==> config.mk <==
export PLATFORM = ihp-sg13g2
export DESIGN_NAME = col_sen_emu
export DESIGN_NICKNAME = d
export VERILOG_FILES = /design/src/rtl/col_sen_pkg.sv /design/src/rtl/col_sen_sqgen.sv /design/src/rtl/col_sen_emu.sv
export SDC_FILE = /design/constraint.sdc
export NUM_CORES = 1
export LEC_CHECK = 0
export BUFFER_PORTS_ARGS = -buffer_cell sg13g2_buf_2
export CELL_PAD_IN_SITES_DETAIL_PLACEMENT = 0
export CELL_PAD_IN_SITES_GLOBAL_PLACEMENT = 1
export CORE_UTILIZATION = 50
export DETAILED_ROUTE_END_ITERATION = 10
export PLACE_DENSITY_LB_ADDON = 0.25
export SLEW_MARGIN = 40
export SYNTH_ARGS = -nofsm -noshare
export SYNTH_HDL_FRONTEND = slang
export SYNTH_SLANG_ARGS = --single-unit
==> constraint.sdc <==
create_clock -name clk -period 3.4 [get_ports clk]
set_input_delay 0.17 -clock clk [delete_from_list [all_inputs] [get_ports clk]]
set_output_delay 0.17 -clock clk [all_outputs]
set_load 0.02 [all_outputs]
==> src/rtl/col_sen_pkg.sv <==
`default_nettype none
// ------------------------------------------------------------------
// col_sen_pkg : shared codes and helpers for the colour sensor emulator
// rev 1.0
// ------------------------------------------------------------------
package col_sen_pkg;

  localparam logic [1:0] FLT_RED   = 2'b00;
  localparam logic [1:0] FLT_BLUE  = 2'b01;
  localparam logic [1:0] FLT_CLEAR = 2'b10;
  localparam logic [1:0] FLT_GREEN = 2'b11;

  // Scaling pin codes {s0,s1}; 00 powers the sensor down.
  localparam logic [1:0] SCL_OFF  = 2'b00;
  localparam logic [1:0] SCL_2    = 2'b01;
  localparam logic [1:0] SCL_20   = 2'b10;
  localparam logic [1:0] SCL_100  = 2'b11;

  localparam int unsigned SCL_K100 = 1;
  localparam int unsigned SCL_K20  = 5;
  localparam int unsigned SCL_K2   = 50;

  localparam int PRE_W = 6;

  typedef enum logic [1:0] {
    ST_OFF    = 2'd0,
    ST_SETTLE = 2'd1,
    ST_RUN    = 2'd2
  } state_e;

  function automatic logic [PRE_W-1:0] scale_k(input logic [1:0] scl);
    logic [PRE_W-1:0] k;
    case (scl)
      SCL_100: k = PRE_W'(SCL_K100);
      SCL_20:  k = PRE_W'(SCL_K20);
      SCL_2:   k = PRE_W'(SCL_K2);
      default: k = '0;
    endcase
    return k;
  endfunction

endpackage
`default_nettype wire

==> src/rtl/col_sen_sqgen.sv <==
`default_nettype none
// ------------------------------------------------------------------
// col_sen_sqgen : prescaled half-period counter and square-wave toggle
// rev 1.0
// ------------------------------------------------------------------
module col_sen_sqgen
  import col_sen_pkg::*;
#(
  parameter int CNT_W = 20
) (
  input  logic             clk,
  input  logic             rst_n,
  input  logic             clear_i,
  input  logic [PRE_W-1:0] k_i,
  input  logic [CNT_W-1:0] half_i,
  output logic             wave_o,
  output logic             rise_o
);

  logic [PRE_W-1:0] pre_q;
  logic [CNT_W-1:0] hcnt_q;
  logic             wave_q;
  logic             rise_q;

  logic [CNT_W-1:0] half_m1;
  logic             pre_wrap;
  logic             half_done;

  // A programmed half of zero behaves as one; >= lets a shrunk half toggle at once.
  assign half_m1   = (half_i == '0) ? '0 : half_i - CNT_W'(1);
  assign pre_wrap  = (pre_q == k_i - PRE_W'(1));
  assign half_done = (hcnt_q >= half_m1);

  always_ff @(posedge clk or negedge rst_n) begin
    if (!rst_n) begin
      pre_q  <= '0;
      hcnt_q <= '0;
      wave_q <= 1'b0;
      rise_q <= 1'b0;
    end else if (clear_i) begin
      pre_q  <= '0;
      hcnt_q <= '0;
      wave_q <= 1'b0;
      rise_q <= 1'b0;
    end else begin
      rise_q <= 1'b0;
      if (pre_wrap) begin
        pre_q <= '0;
        if (half_done) begin
          hcnt_q <= '0;
          wave_q <= ~wave_q;
          rise_q <= ~wave_q;
        end else begin
          hcnt_q <= hcnt_q + CNT_W'(1);
        end
      end else begin
        pre_q <= pre_q + PRE_W'(1);
      end
    end
  end

  assign wave_o = wave_q;
  assign rise_o = rise_q;

endmodule
`default_nettype wire

==> src/rtl/col_sen_emu.sv <==
`default_nettype none
// ------------------------------------------------------------------
// col_sen_emu : TCS3200-style colour sensor emulator (filter/scale pins in, frequency out)
// rev 1.0
// ------------------------------------------------------------------
module col_sen_emu
  import col_sen_pkg::*;
#(
  parameter int          CNT_W      = 20,
  parameter int          SETTLE_CYC = 16,
  parameter int unsigned HALF_RED   = 1350,
  parameter int unsigned HALF_BLUE  = 2000,
  parameter int unsigned HALF_CLEAR = 800,
  parameter int unsigned HALF_GREEN = 6700
) (
  input  logic             clk,
  input  logic             rst_n,
  input  logic             s0,
  input  logic             s1,
  input  logic             s2,
  input  logic             s3,
  input  logic             oe_n,
  input  logic             cfg_valid,
  output logic             cfg_ready,
  input  logic [1:0]       cfg_sel,
  input  logic [CNT_W-1:0] cfg_half,
  output logic             colour_freq,
  output logic             period_pulse
);

  localparam int SW = (SETTLE_CYC > 1) ? $clog2(SETTLE_CYC) : 1;
  localparam logic [SW-1:0] SETTLE_LAST = SW'(SETTLE_CYC - 1);

  logic [1:0]       sel_q, scl_q;
  logic [1:0]       sel_prev_q, scl_prev_q;
  logic [CNT_W-1:0] half_q [4];
  state_e           state_q;
  logic [SW-1:0]    settle_q;
  logic             cfg_ready_q;
  logic             colour_freq_q;

  logic             chg;
  logic             sq_clear;
  logic             wave;
  logic             rise;
  logic             colour_freq_d;

  always_ff @(posedge clk or negedge rst_n) begin
    if (!rst_n) begin
      sel_q      <= '0;
      scl_q      <= '0;
      sel_prev_q <= '0;
      scl_prev_q <= '0;
    end else begin
      sel_q      <= {s2, s3};
      scl_q      <= {s0, s1};
      sel_prev_q <= sel_q;
      scl_prev_q <= scl_q;
    end
  end

  assign chg = (sel_q != sel_prev_q) || (scl_q != scl_prev_q);

  always_ff @(posedge clk or negedge rst_n) begin
    if (!rst_n) begin
      half_q[FLT_RED]   <= CNT_W'(HALF_RED);
      half_q[FLT_BLUE]  <= CNT_W'(HALF_BLUE);
      half_q[FLT_CLEAR] <= CNT_W'(HALF_CLEAR);
      half_q[FLT_GREEN] <= CNT_W'(HALF_GREEN);
    end else if (cfg_valid && cfg_ready_q) begin
      half_q[cfg_sel] <= cfg_half;
    end
  end

  // Power-down overrides every state; otherwise any pin change restarts settling.
  always_ff @(posedge clk or negedge rst_n) begin
    if (!rst_n) begin
      state_q     <= ST_SETTLE;
      settle_q    <= '0;
      cfg_ready_q <= 1'b0;
    end else if (scl_q == SCL_OFF) begin
      state_q     <= ST_OFF;
      settle_q    <= '0;
      cfg_ready_q <= 1'b1;
    end else begin
      case (state_q)
        ST_OFF: begin
          state_q     <= ST_SETTLE;
          settle_q    <= '0;
          cfg_ready_q <= 1'b0;
        end
        ST_SETTLE: begin
          if (chg) begin
            settle_q <= '0;
          end else if (settle_q == SETTLE_LAST) begin
            state_q     <= ST_RUN;
            settle_q    <= '0;
            cfg_ready_q <= 1'b1;
          end else begin
            settle_q <= settle_q + SW'(1);
          end
        end
        ST_RUN: begin
          if (chg) begin
            state_q     <= ST_SETTLE;
            settle_q    <= '0;
            cfg_ready_q <= 1'b0;
          end
        end
        default: begin
          state_q     <= ST_OFF;
          settle_q    <= '0;
          cfg_ready_q <= 1'b1;
        end
      endcase
    end
  end

  // A change wins over a toggle landing in the same cycle.
  assign sq_clear = (state_q != ST_RUN) || chg || (scl_q == SCL_OFF);

  col_sen_sqgen #(
    .CNT_W (CNT_W)
  ) u_sqgen (
    .clk     (clk),
    .rst_n   (rst_n),
    .clear_i (sq_clear),
    .k_i     (scale_k(scl_q)),
    .half_i  (half_q[sel_q]),
    .wave_o  (wave),
    .rise_o  (rise)
  );

  assign colour_freq_d = wave & ~oe_n & ~sq_clear;

  always_ff @(posedge clk or negedge rst_n) begin
    if (!rst_n) begin
      colour_freq_q <= 1'b0;
    end else begin
      colour_freq_q <= colour_freq_d;
    end
  end

  assign colour_freq  = colour_freq_q;
  assign period_pulse = rise;
  assign cfg_ready    = cfg_ready_q;

endmodule
`default_nettype wire
==> impl_metrics.env, run 1 <==
export IMPL_status="complete, but fails checks"
export IMPL_violations="max-fanout violations"
export IMPL_r2r_start="sel_q[1]$_DFF_PN0_"
export IMPL_synthTopCellsByArea="dfrbpq_1, mux2_1, mux4_1, o21ai_1, nand2_1"
export IMPL_ir_drop_v=0.00478
export IMPL_hp_class="input pin to flop"
export IMPL_cts_setup_buffers=0
export IMPL_grt_pass1_vias=5217
export IMPL_start_util_pct=51.4
export IMPL_powerDensity_mw_per_mm2=341
export IMPL_worst_clock_skew_ns=0.00863
export IMPL_crit_start="sel_q[1]$_DFF_PN0_"
export IMPL_ant_nets=0
export IMPL_fp_dieH_um=194
export IMPL_synth_top_cell_area_share_pct=48.1
export IMPL_cts_resized=0
export IMPL_drtIter0Drc=286
export IMPL_wl_metal4_um=297
export IMPL_worstSetupStartpointType="flop"
export IMPL_cp_depth=14
export IMPL_final_setup_tns_ns=0
export IMPL_finalSetupViolations=0
export IMPL_synthesis_area_mm2=0.0126
export IMPL_cp_arrival_ns=3.23
export IMPL_clock_sinks=124
export IMPL_yosysTopAreaCell="dfrbpq_1"
export IMPL_path_buf_inv=3
export IMPL_reg2reg_depth=14
export IMPL_worst_setup_path_type="flop to flop"
export IMPL_die_w_um=194
export IMPL_cpLargestDelayFamily="simple AND/OR/NAND/NOR gates"
export IMPL_io_pins=33
export IMPL_io_buffers=32
export IMPL_area_delta_synth_final_pct=13.8
export IMPL_grt_overflow_total=0
export IMPL_synthCells=657
export IMPL_path_cells="buf_1 > buf_2 > mux4_1 > nor2_2 > nand3_1 > or4_1 > o21ai_1 > a21oi_1 > a21o_1 > a21oi_2 > a21oi_2 > nand2b_1 > buf_2 > nor2_2"
export IMPL_fmax_mhz=335
export IMPL_critPathMaxFanout=8
export IMPL_wirelength_um=20700
export IMPL_grt_start_max_net_pins=17
export IMPL_period_needed_ns=2.99
export IMPL_cts_clk_slew_worst_paths_ns=0.02
export IMPL_p_total_mw=4.89
export IMPL_maxSlewHeadroom_pct=77.5
export IMPL_fanout_violations=1
export IMPL_yosysMostFrequentCell="dfrbpq_1"
export IMPL_via_count=4890
export IMPL_hold_viol_final=0
export IMPL_fin_crit_sh_pct=87.9
export IMPL_first_pass_iters=4
export IMPL_core_area_mm2=0.0245
export IMPL_maxCapViolations=0
export IMPL_cp_end_kind="flop"
export IMPL_drc=0
export IMPL_crit_slowest_cell="dfrbpq_1"
export IMPL_ys_top_cells_by_count="dfrbpq_1, mux2_1, nand2_1, o21ai_1, nor2_1"
export IMPL_std_cell_rows=41
export IMPL_tightest_slew_ns=0.564
export IMPL_rsz0062_at_grt="false"
export IMPL_routedWlPerCell_um=27.3
export IMPL_reg2reg_slack_ns=0.41
export IMPL_synth_warnings=1
export IMPL_synth_seq_cells=124
export IMPL_seq_area_frac_synth_pct=48.1
export IMPL_gp_congestion=0.496
export IMPL_clock_latency_ns=0.37
export IMPL_track_usage_pct=7.79
export IMPL_grt_pass1_wl_um=33900
export IMPL_crit_required_ns=3.64
export IMPL_hpwl_um=15500
export IMPL_max_stage_delay_ns=0.36
export IMPL_tapCellCount=0
export IMPL_via_per_inst=6.45
export IMPL_antenna_found_initial=0
export IMPL_crit_end="u_sqgen.hcnt_q[18]$_DFFE_PN0P_"
export IMPL_cts_buffer_depth=3
export IMPL_drive_gt1_share_pct=14.6
export IMPL_syn_area_per_cell_um2=19.2
export IMPL_wl_metal2_um=11100
export IMPL_diodes=0
export IMPL_cts_hold_fix_buffers=19
export IMPL_finalNetCount=786
export IMPL_yosysUniqueCellTypes=37
export IMPL_htree_levels=5
export IMPL_wl_metal3_um=9310
export IMPL_dieArea_mm2=0.0376
export IMPL_r2r_end="u_sqgen.hcnt_q[18]$_DFFE_PN0P_"
export IMPL_cts_made_buffers=49
export IMPL_fill_cells=1228
export IMPL_cts_tree="done"
export IMPL_synthFlopType="dfrbpq_1"
export IMPL_p_leak_nw=745
export IMPL_syn_num_nets=687
export IMPL_slew_viol_final=0
export IMPL_root_buffer="buf_8"
==> layer usage <==
layer | track usage [%] | vias to the layer above | share of wire [%]
Metal5 | 0 | - | 0.014
Metal4 | 0.332 | 2 | 1.4
Metal3 | 12.9 | 62 | 45
Metal2 | 18.4 | 2217 | 54
Metal1 | - | 2609 | -
==> area by class of cell <==
type                            count  area, um^2  share of cell area, %
Multi-Input combinational cell    440        5550                   38.7
Sequential cell                   124        6070                   42.3
Inverter                           43         236                   1.64
Clock buffer                       49        1500                   10.5
Timing Repair Buffer               98         973                   6.77
Clock inverter                      4        21.8                  0.152
==> through the flow <==
stage	worst slack, ns	std cells	hold slack [ns]	utilization [%]	cell area (um^2)
floorplan	1.21	657	0.202	-	12600
global placement	0.502	686	0.247	51.0	12500
detailed placement	0.437	686	0.247	51.0	12500
CTS	0.421	758	0.00220	58.5	14400
global route	0.123	758	0.00245	58.5	14400
finish	0.412	758	0.0239	58.5	14400
==> registers in the layout, summed over array words and instances (netlist names), 2 cells and up <==
register,count
u_sqgen.hcnt_q,20
settle_q,4
sel_prev_q,2
scl_q,2
state_q,2
half_q,80
sel_q,2
u_sqgen.pre_q,6
scl_prev_q,2
==> how the worst min path moves through the flow <==
stage / startpoint / endpoint / slack [ns] / depth (start not counted)
CTS: cfg_half[17] / half_q[57]$_DFFE_PN0P_ / 0.002 / 2
finish: cfg_half[17] / half_q[57]$_DFFE_PN0P_ / 0.02 / 2
detailed placement: scl_q[1]$_DFF_PN0_ / scl_prev_q[1]$_DFF_PN0_ / 0.25 / 0
global placement: scl_q[1]$_DFF_PN0_ / scl_prev_q[1]$_DFF_PN0_ / 0.25 / 0
floorplan: s1 / scl_q[0]$_DFF_PN0_ / 0.20 / 0
global route: cfg_half[15] / half_q[35]$_DFFE_PN0P_ / 0.002 / 2
==> kinds of logic after synthesis <==
family / count (synthesis) / synth area share (%)
buffers and inverters: 93 / 7.89
multiplexers: 79 / 15.1
flip-flops: 124 / 48.1
AND/OR/NAND/NOR: 222 / 16.4
AO/OA/AOI/OAI: 102 / 8.15
XOR/XNOR: 37 / 4.25
==> report_power, final <==
part	internal (mW)	switching [mW]
logic	0.279	0.276
clock network	1.40	0.559
registers	2.29	0.0941
total	3.96	0.929
==> cell usage in the layout, fill, tap and decap left out, drive strengths merged, types with 10 or more instances in the layout <==
cell,instances
a21o,10
a21oi,26
a22oi,10
and2,12
buf,128
dfrbpq,124
dlygate4sd3,19
inv,47
mux2,55
mux4,24
nand2,54
nand2b,12
nand3,18
nand4,11
nor2,55
nor2b,10
nor3,13
o21ai,49
xnor2,21
xor2,16
No activity file was read; power rests on OpenSTA's default activity.
==> inputs of run 2 (changes only) <==
- BUFFER_PORTS_ARGS: -buffer_cell sg13g2_buf_2 -> -buffer_cell sg13g2_buf_4
==> impl_metrics.env, run 2 (synthesized netlist as in run 1, its figures left out) <==
export IMPL_status="complete, but fails checks"
export IMPL_violations="max-fanout violations"
export IMPL_finalNetCount=793
export IMPL_largest_reg_flops=80
export IMPL_critPathMaxFanout=8
export IMPL_p_total_mw=4.91
export IMPL_cts_buffer_depth=3
export IMPL_io_pins=33
export IMPL_dieArea_mm2=0.0376
export IMPL_powerDensity_mw_per_mm2=335
export IMPL_track_usage_pct=7.78
export IMPL_multiInputGateArea_mm2=0.00555
export IMPL_via_count=4961
export IMPL_placed_area_mm2=0.0127
export IMPL_fanout_violations=1
export IMPL_path_buf_inv=4
export IMPL_grt_pass1_wl_um=33800
export IMPL_maxCapViolations=0
export IMPL_fin_crit_sh_pct=90.4
export IMPL_maxSlewHeadroom_pct=81.4
export IMPL_rsz0062_at_grt="false"
export IMPL_tightest_slew_ns=0.467
export IMPL_htree_levels=5
export IMPL_tapCellCount=0
export IMPL_drc=0
export IMPL_fmax_mhz=325
export IMPL_utilization_pct=59.6
export IMPL_core_area_mm2=0.0245
export IMPL_via_per_inst=6.48
export IMPL_fill_cells=1227
export IMPL_first_pass_iters=4
export IMPL_crit_start="sel_q[1]$_DFF_PN0_"
export IMPL_hp_class="input pin to flop"
export IMPL_fp_dieH_um=194
export IMPL_cts_tree="done"
export IMPL_hold_viol_final=0
export IMPL_drive_gt1_share_pct=14.2
export IMPL_ant_nets=0
export IMPL_diodes=0
export IMPL_clock_sinks=124
export IMPL_grt_overflow_total=0
export IMPL_final_area_mm2=0.0146
export IMPL_ir_drop_v=0.00538
export IMPL_period_needed_ns=3.08
export IMPL_area_sequential_mm2=0.00607
export IMPL_worst_setup_path_type="flop to flop"
export IMPL_std_cell_rows=41
export IMPL_io_buffers=32
export IMPL_die_w_um=194
export IMPL_root_buffer="buf_8"
export IMPL_hold_start="cfg_sel[1]"
export IMPL_clock_latency_ns=0.37
export IMPL_grt_start_max_net_pins=17
export IMPL_max_stage_delay_ns=0.32
export IMPL_area_delta_synth_final_pct=15.9
export IMPL_fin_cells=765
export IMPL_drtIter0Drc=193
export IMPL_hpwl_um=15500
export IMPL_routedWlPerCell_um=27.3
export IMPL_final_setup_tns_ns=0
export IMPL_top_register="half_q"
export IMPL_cts_clk_slew_worst_paths_ns=0.02
export IMPL_mostFrequentLayoutCells="dfrbpq_1, mux2_1, nand2_1"
export IMPL_antenna_found_initial=0
export IMPL_grt_pass1_vias=5272
export IMPL_slew_viol_final=0
export IMPL_dp_cells=686
export IMPL_finalSetupViolations=0
export IMPL_path_common_cell="buf_1"
export IMPL_crit_required_ns=3.64
export IMPL_cts_made_buffers=49
export IMPL_worstSetupStartpointType="flop"
export IMPL_p_leak_nw=734
export IMPL_crit_slowest_cell="dfrbpq_1"
export IMPL_reg_top3="half_q (80), u_sqgen.hcnt_q (20), u_sqgen.pre_q (6)"
export IMPL_layout_commonest_cell="dfrbpq_1"
export IMPL_start_util_pct=51.4
export IMPL_gp_congestion=0.483
export IMPL_wirelength_um=20900
export IMPL_path_cells="buf_2 > buf_1 > buf_1 > mux4_1 > nor4_2 > nand4_1 > mux2_1 > o21ai_1 > o21ai_1 > a21o_1 > a21oi_2 > a21oi_2 > nand2b_1 > buf_1 > nor2_2"
export IMPL_worst_clock_skew_ns=0.00650
export IMPL_cp_end_kind="flop"
export IMPL_cp_arrival_ns=3.32
export IMPL_cpLargestDelayFamily="buffers and inverters"
export IMPL_r2r_start="sel_q[1]$_DFF_PN0_"
-- run 2: cell types whose count changed in the layout (fill, tap and decap cells not counted) --
cell | before | now
buf_1 | 41 | 43
buf_2 | 36 | 3
buf_4 | 1 | 33
buf_8 | 34 | 33
dlygate4sd3_1 | 19 | 26
-- run 2: layout make-up --
type,instances,area share [%]
Timing Repair Buffer,105,8.49
Clock inverter,4,0.149
Inverter,43,1.61
Clock buffer,49,10.3
Multi-Input combinational cell,440,38.0
Sequential cell,124,41.5
-- run 2: per-stage QoR --
| stage | worst slack (ns) | hold slack (ns) |
|---|---|---|
| finish | 0.325 | 0.0865 |
| global route | 0.0793 | 0.0851 |
| global placement | 0.453 | 0.243 |
| detailed placement | 0.347 | 0.244 |
| CTS | 0.334 | 0.00175 |
| floorplan | 1.21 | 0.202 |
-- run 2: per-layer routing --
| metal | up-vias | GRT usage, % | routed length [um] |
|---|---|---|---|
| Metal4 | 0 | 0 | 383 |
| Metal5 | - | 0 | 0 |
| Metal2 | 2287 | 19.5 | 11300 |
| Metal1 | 2619 | - | - |
| Metal3 | 55 | 12.3 | 9170 |
-- run 2: final timing paths --
kind	end	slack [ns]	cells past startpoint
min	half_q[9]$_DFFE_PN1P_	0.09	3
max in group asynchronous	scl_prev_q[1]$_DFF_PN0_	2.06	6
min in group asynchronous	half_q[45]$_DFFE_PN0P_	0.38	2
max reg2reg	u_sqgen.hcnt_q[17]$_DFFE_PN0P_	0.32	15
min reg2reg	scl_prev_q[1]$_DFF_PN0_	0.25	0
max	u_sqgen.hcnt_q[17]$_DFFE_PN0P_	0.32	15
-- run 2: tightest hold or removal path, delay by kind of cell --
family          cells  cell delay (ns)
compound gates      1             0.07
simple gates        1             0.11
buf+inv             1             0.06
-- run 2: what timing repair did --
| item | 4_1_cts | 5_1_grt |
|---|---|---|
| setup buffers | 0 | 0 |
| resized for setup | 0 | 0 |
| endpoints found under the hold margin | 70 | 3 |
| endpoints found under the setup margin | 0 | 0 |
| hold buffers | 25 | 1 |
-- run 2: power breakdown --
part | internal [mW] | switching, mW
combinational | 0.290 | 0.278
sequential | 2.29 | 0.0964
clock | 1.40 | 0.560
total | 3.97 | 0.934
==> inputs of run 3 (changes only) <==
- CORE_UTILIZATION: 50 -> 35
- CTS_BUF_LIST: not set -> sg13g2_buf_8
==> impl_metrics.env, run 3 (synthesized netlist as in run 1, its figures left out) <==
export IMPL_via_per_inst=6.52
export IMPL_drc=0
export IMPL_hp_class="input pin to flop"
export IMPL_core_area_mm2=0.0351
export IMPL_maxSlewHeadroom_pct=75.7
export IMPL_via_count=4861
export IMPL_diodes=0
export IMPL_max_stage_delay_ns=0.37
export IMPL_setup_ws_ns=0.296
export IMPL_grt_pass1_vias=5318
export IMPL_worst_setup_path_type="flop to flop"
export IMPL_mostFrequentLayoutCells="dfrbpq_1, mux2_1, nand2_1"
export IMPL_clock_latency_ns=0.30
export IMPL_cts_resized=0
export IMPL_rsz0062_at_grt="false"
export IMPL_hold_viol_final=0
export IMPL_p_total_mw=4.48
export IMPL_std_cell_rows=49
export IMPL_track_usage_pct=5.75
export IMPL_pre_cts_ws_ns=0.306
export IMPL_routedWlPerCell_um=28.6
export IMPL_die_w_um=225
export IMPL_start_util_pct=35.9
export IMPL_final_setup_tns_ns=0
export IMPL_maxCapViolations=0
export IMPL_path_cells="buf_1 > buf_2 > mux4_1 > nor4_2 > nand4_1 > xor2_1 > a221oi_1 > nor3_2 > and4_1 > o21ai_1 > nand4_1 > o21ai_1 > a21o_1"
export IMPL_multiInputGateArea_mm2=0.00555
export IMPL_fanout_violations=1
export IMPL_drtIter0Drc=220
export IMPL_ant_nets=0
export IMPL_gp_congestion=0.474
export IMPL_grt_start_max_net_pins=17
export IMPL_period_needed_ns=3.10
export IMPL_fin_cells=745
export IMPL_area_delta_synth_final_pct=10.5
export IMPL_worstSetupStartpointType="flop"
export IMPL_grt_overflow_total=0
export IMPL_first_pass_iters=4
export IMPL_status="complete, but fails checks"
export IMPL_wirelength_um=21300
export IMPL_dieArea_mm2=0.0506
export IMPL_cts_made_buffers=49
export IMPL_violations="max-fanout violations"
export IMPL_ir_drop_v=0.00853
export IMPL_tapCellCount=0
export IMPL_io_buffers=32
export IMPL_p_leak_nw=1410
export IMPL_top_register="half_q"
export IMPL_root_buffer="buf_8"
export IMPL_cpLargestDelayFamily="simple AND/OR/NAND/NOR gates"
export IMPL_layout_commonest_cell="dfrbpq_1"
export IMPL_dp_cells=686
export IMPL_fp_dieH_um=225
export IMPL_crit_required_ns=3.58
export IMPL_cts_setup_buffers=0
export IMPL_antenna_found_initial=0
export IMPL_cts_buffer_depth=3
export IMPL_cts_clk_slew_worst_paths_ns=0.02
export IMPL_path_buf_inv=2
export IMPL_powerDensity_mw_per_mm2=321
export IMPL_htree_levels=5
export IMPL_fmax_mhz=322
export IMPL_io_pins=33
export IMPL_fin_hold_ws_ns=0.0377
export IMPL_wl_metal4_um=415
export IMPL_cts_tree="done"
export IMPL_clock_sinks=124
export IMPL_grt_pass1_wl_um=34200
export IMPL_area_sequential_mm2=0.00607
export IMPL_slew_viol_final=0
export IMPL_cp_arrival_ns=3.28
export IMPL_cts_hold_fix_buffers=5
export IMPL_wl_metal2_um=11000
export IMPL_fin_crit_sh_pct=91.3
export IMPL_largest_reg_flops=80
export IMPL_wl_metal3_um=9870
export IMPL_reg_top3="half_q (80), u_sqgen.hcnt_q (20), u_sqgen.pre_q (6)"
export IMPL_fill_cells=2117
export IMPL_hpwl_um=16100
export IMPL_crit_slowest_cell="nand4_1"
export IMPL_finalSetupViolations=0
export IMPL_tightest_slew_ns=0.609
export IMPL_drive_gt1_share_pct=14.5
export IMPL_worst_clock_skew_ns=0.0107
export IMPL_cp_end_kind="flop"
export IMPL_critPathMaxFanout=8
export IMPL_finalNetCount=773
## run 3: cell types whose count changed in the layout (fill, tap and decap cells not counted), sizes merged
cell / before / now
dlygate4sd3: 26 / 6
## run 3: stage by stage
step | instance area [um^2] | util (%)
finish | 14000 | 39.7
global placement | 12700 | 36.1
floorplan | 12600 | -
CTS | 13900 | 39.7
detailed placement | 12700 | 36.1
global route | 14000 | 39.7
## run 3: cell type report
| class | count | area share [%] |
|---|---|---|
| flip-flops and latches | 124 | 43.5 |
| multi-input cells | 440 | 39.8 |
| clock buffers | 49 | 8.28 |
| repair buffers | 85 | 6.52 |
| inverters | 43 | 1.69 |
| clock inverters | 4 | 0.156 |
## run 3: worst paths after layout
kind                                          from                       endpoint  slack, ns  cells after the start
worst max-delay path            sel_q[0]$_DFF_PN0_  u_sqgen.hcnt_q[5]$_DFFE_PN0P_       0.30                     13
worst min-delay path                  cfg_half[12]         half_q[12]$_DFFE_PN1P_       0.04                      2
worst max register to register  sel_q[0]$_DFF_PN0_  u_sqgen.hcnt_q[5]$_DFFE_PN0P_       0.30                     13
worst min register to register  scl_q[0]$_DFF_PN0_        scl_prev_q[0]$_DFF_PN0_       0.26                      0
max in group asynchronous                    rst_n         half_q[67]$_DFFE_PN0P_       2.37                      5
min in group asynchronous                    rst_n         half_q[23]$_DFFE_PN0P_       0.09                      1
## run 3: power by group
group | switching (mW) | total, mW | internal, mW
Clock | 0.495 | 1.55 | 1.05
Combinational | 0.271 | 0.548 | 0.277
Sequential | 0.0978 | 2.38 | 2.29
## run 3: routing by layer
metal	global-route usage [%]	part of all wire, %	vias to the layer above
Metal1	-	-	2583
Metal2	13.3	52	2217
Metal3	9.73	46	61
Metal4	0.311	2.0	0
Metal5	0	0	-
## run 3: worst reg2reg max path, stage by stage (launching register included)
cell      delay (ns)
dfrbpq_1        0.32
buf_1           0.26
buf_2           0.27
mux4_1          0.33
nor4_2          0.26
nand4_1         0.28
xor2_1          0.15
a221oi_1        0.18
nor3_2          0.06
and4_1          0.10
o21ai_1         0.08
nand4_1         0.37
o21ai_1         0.18
a21o_1          0.13
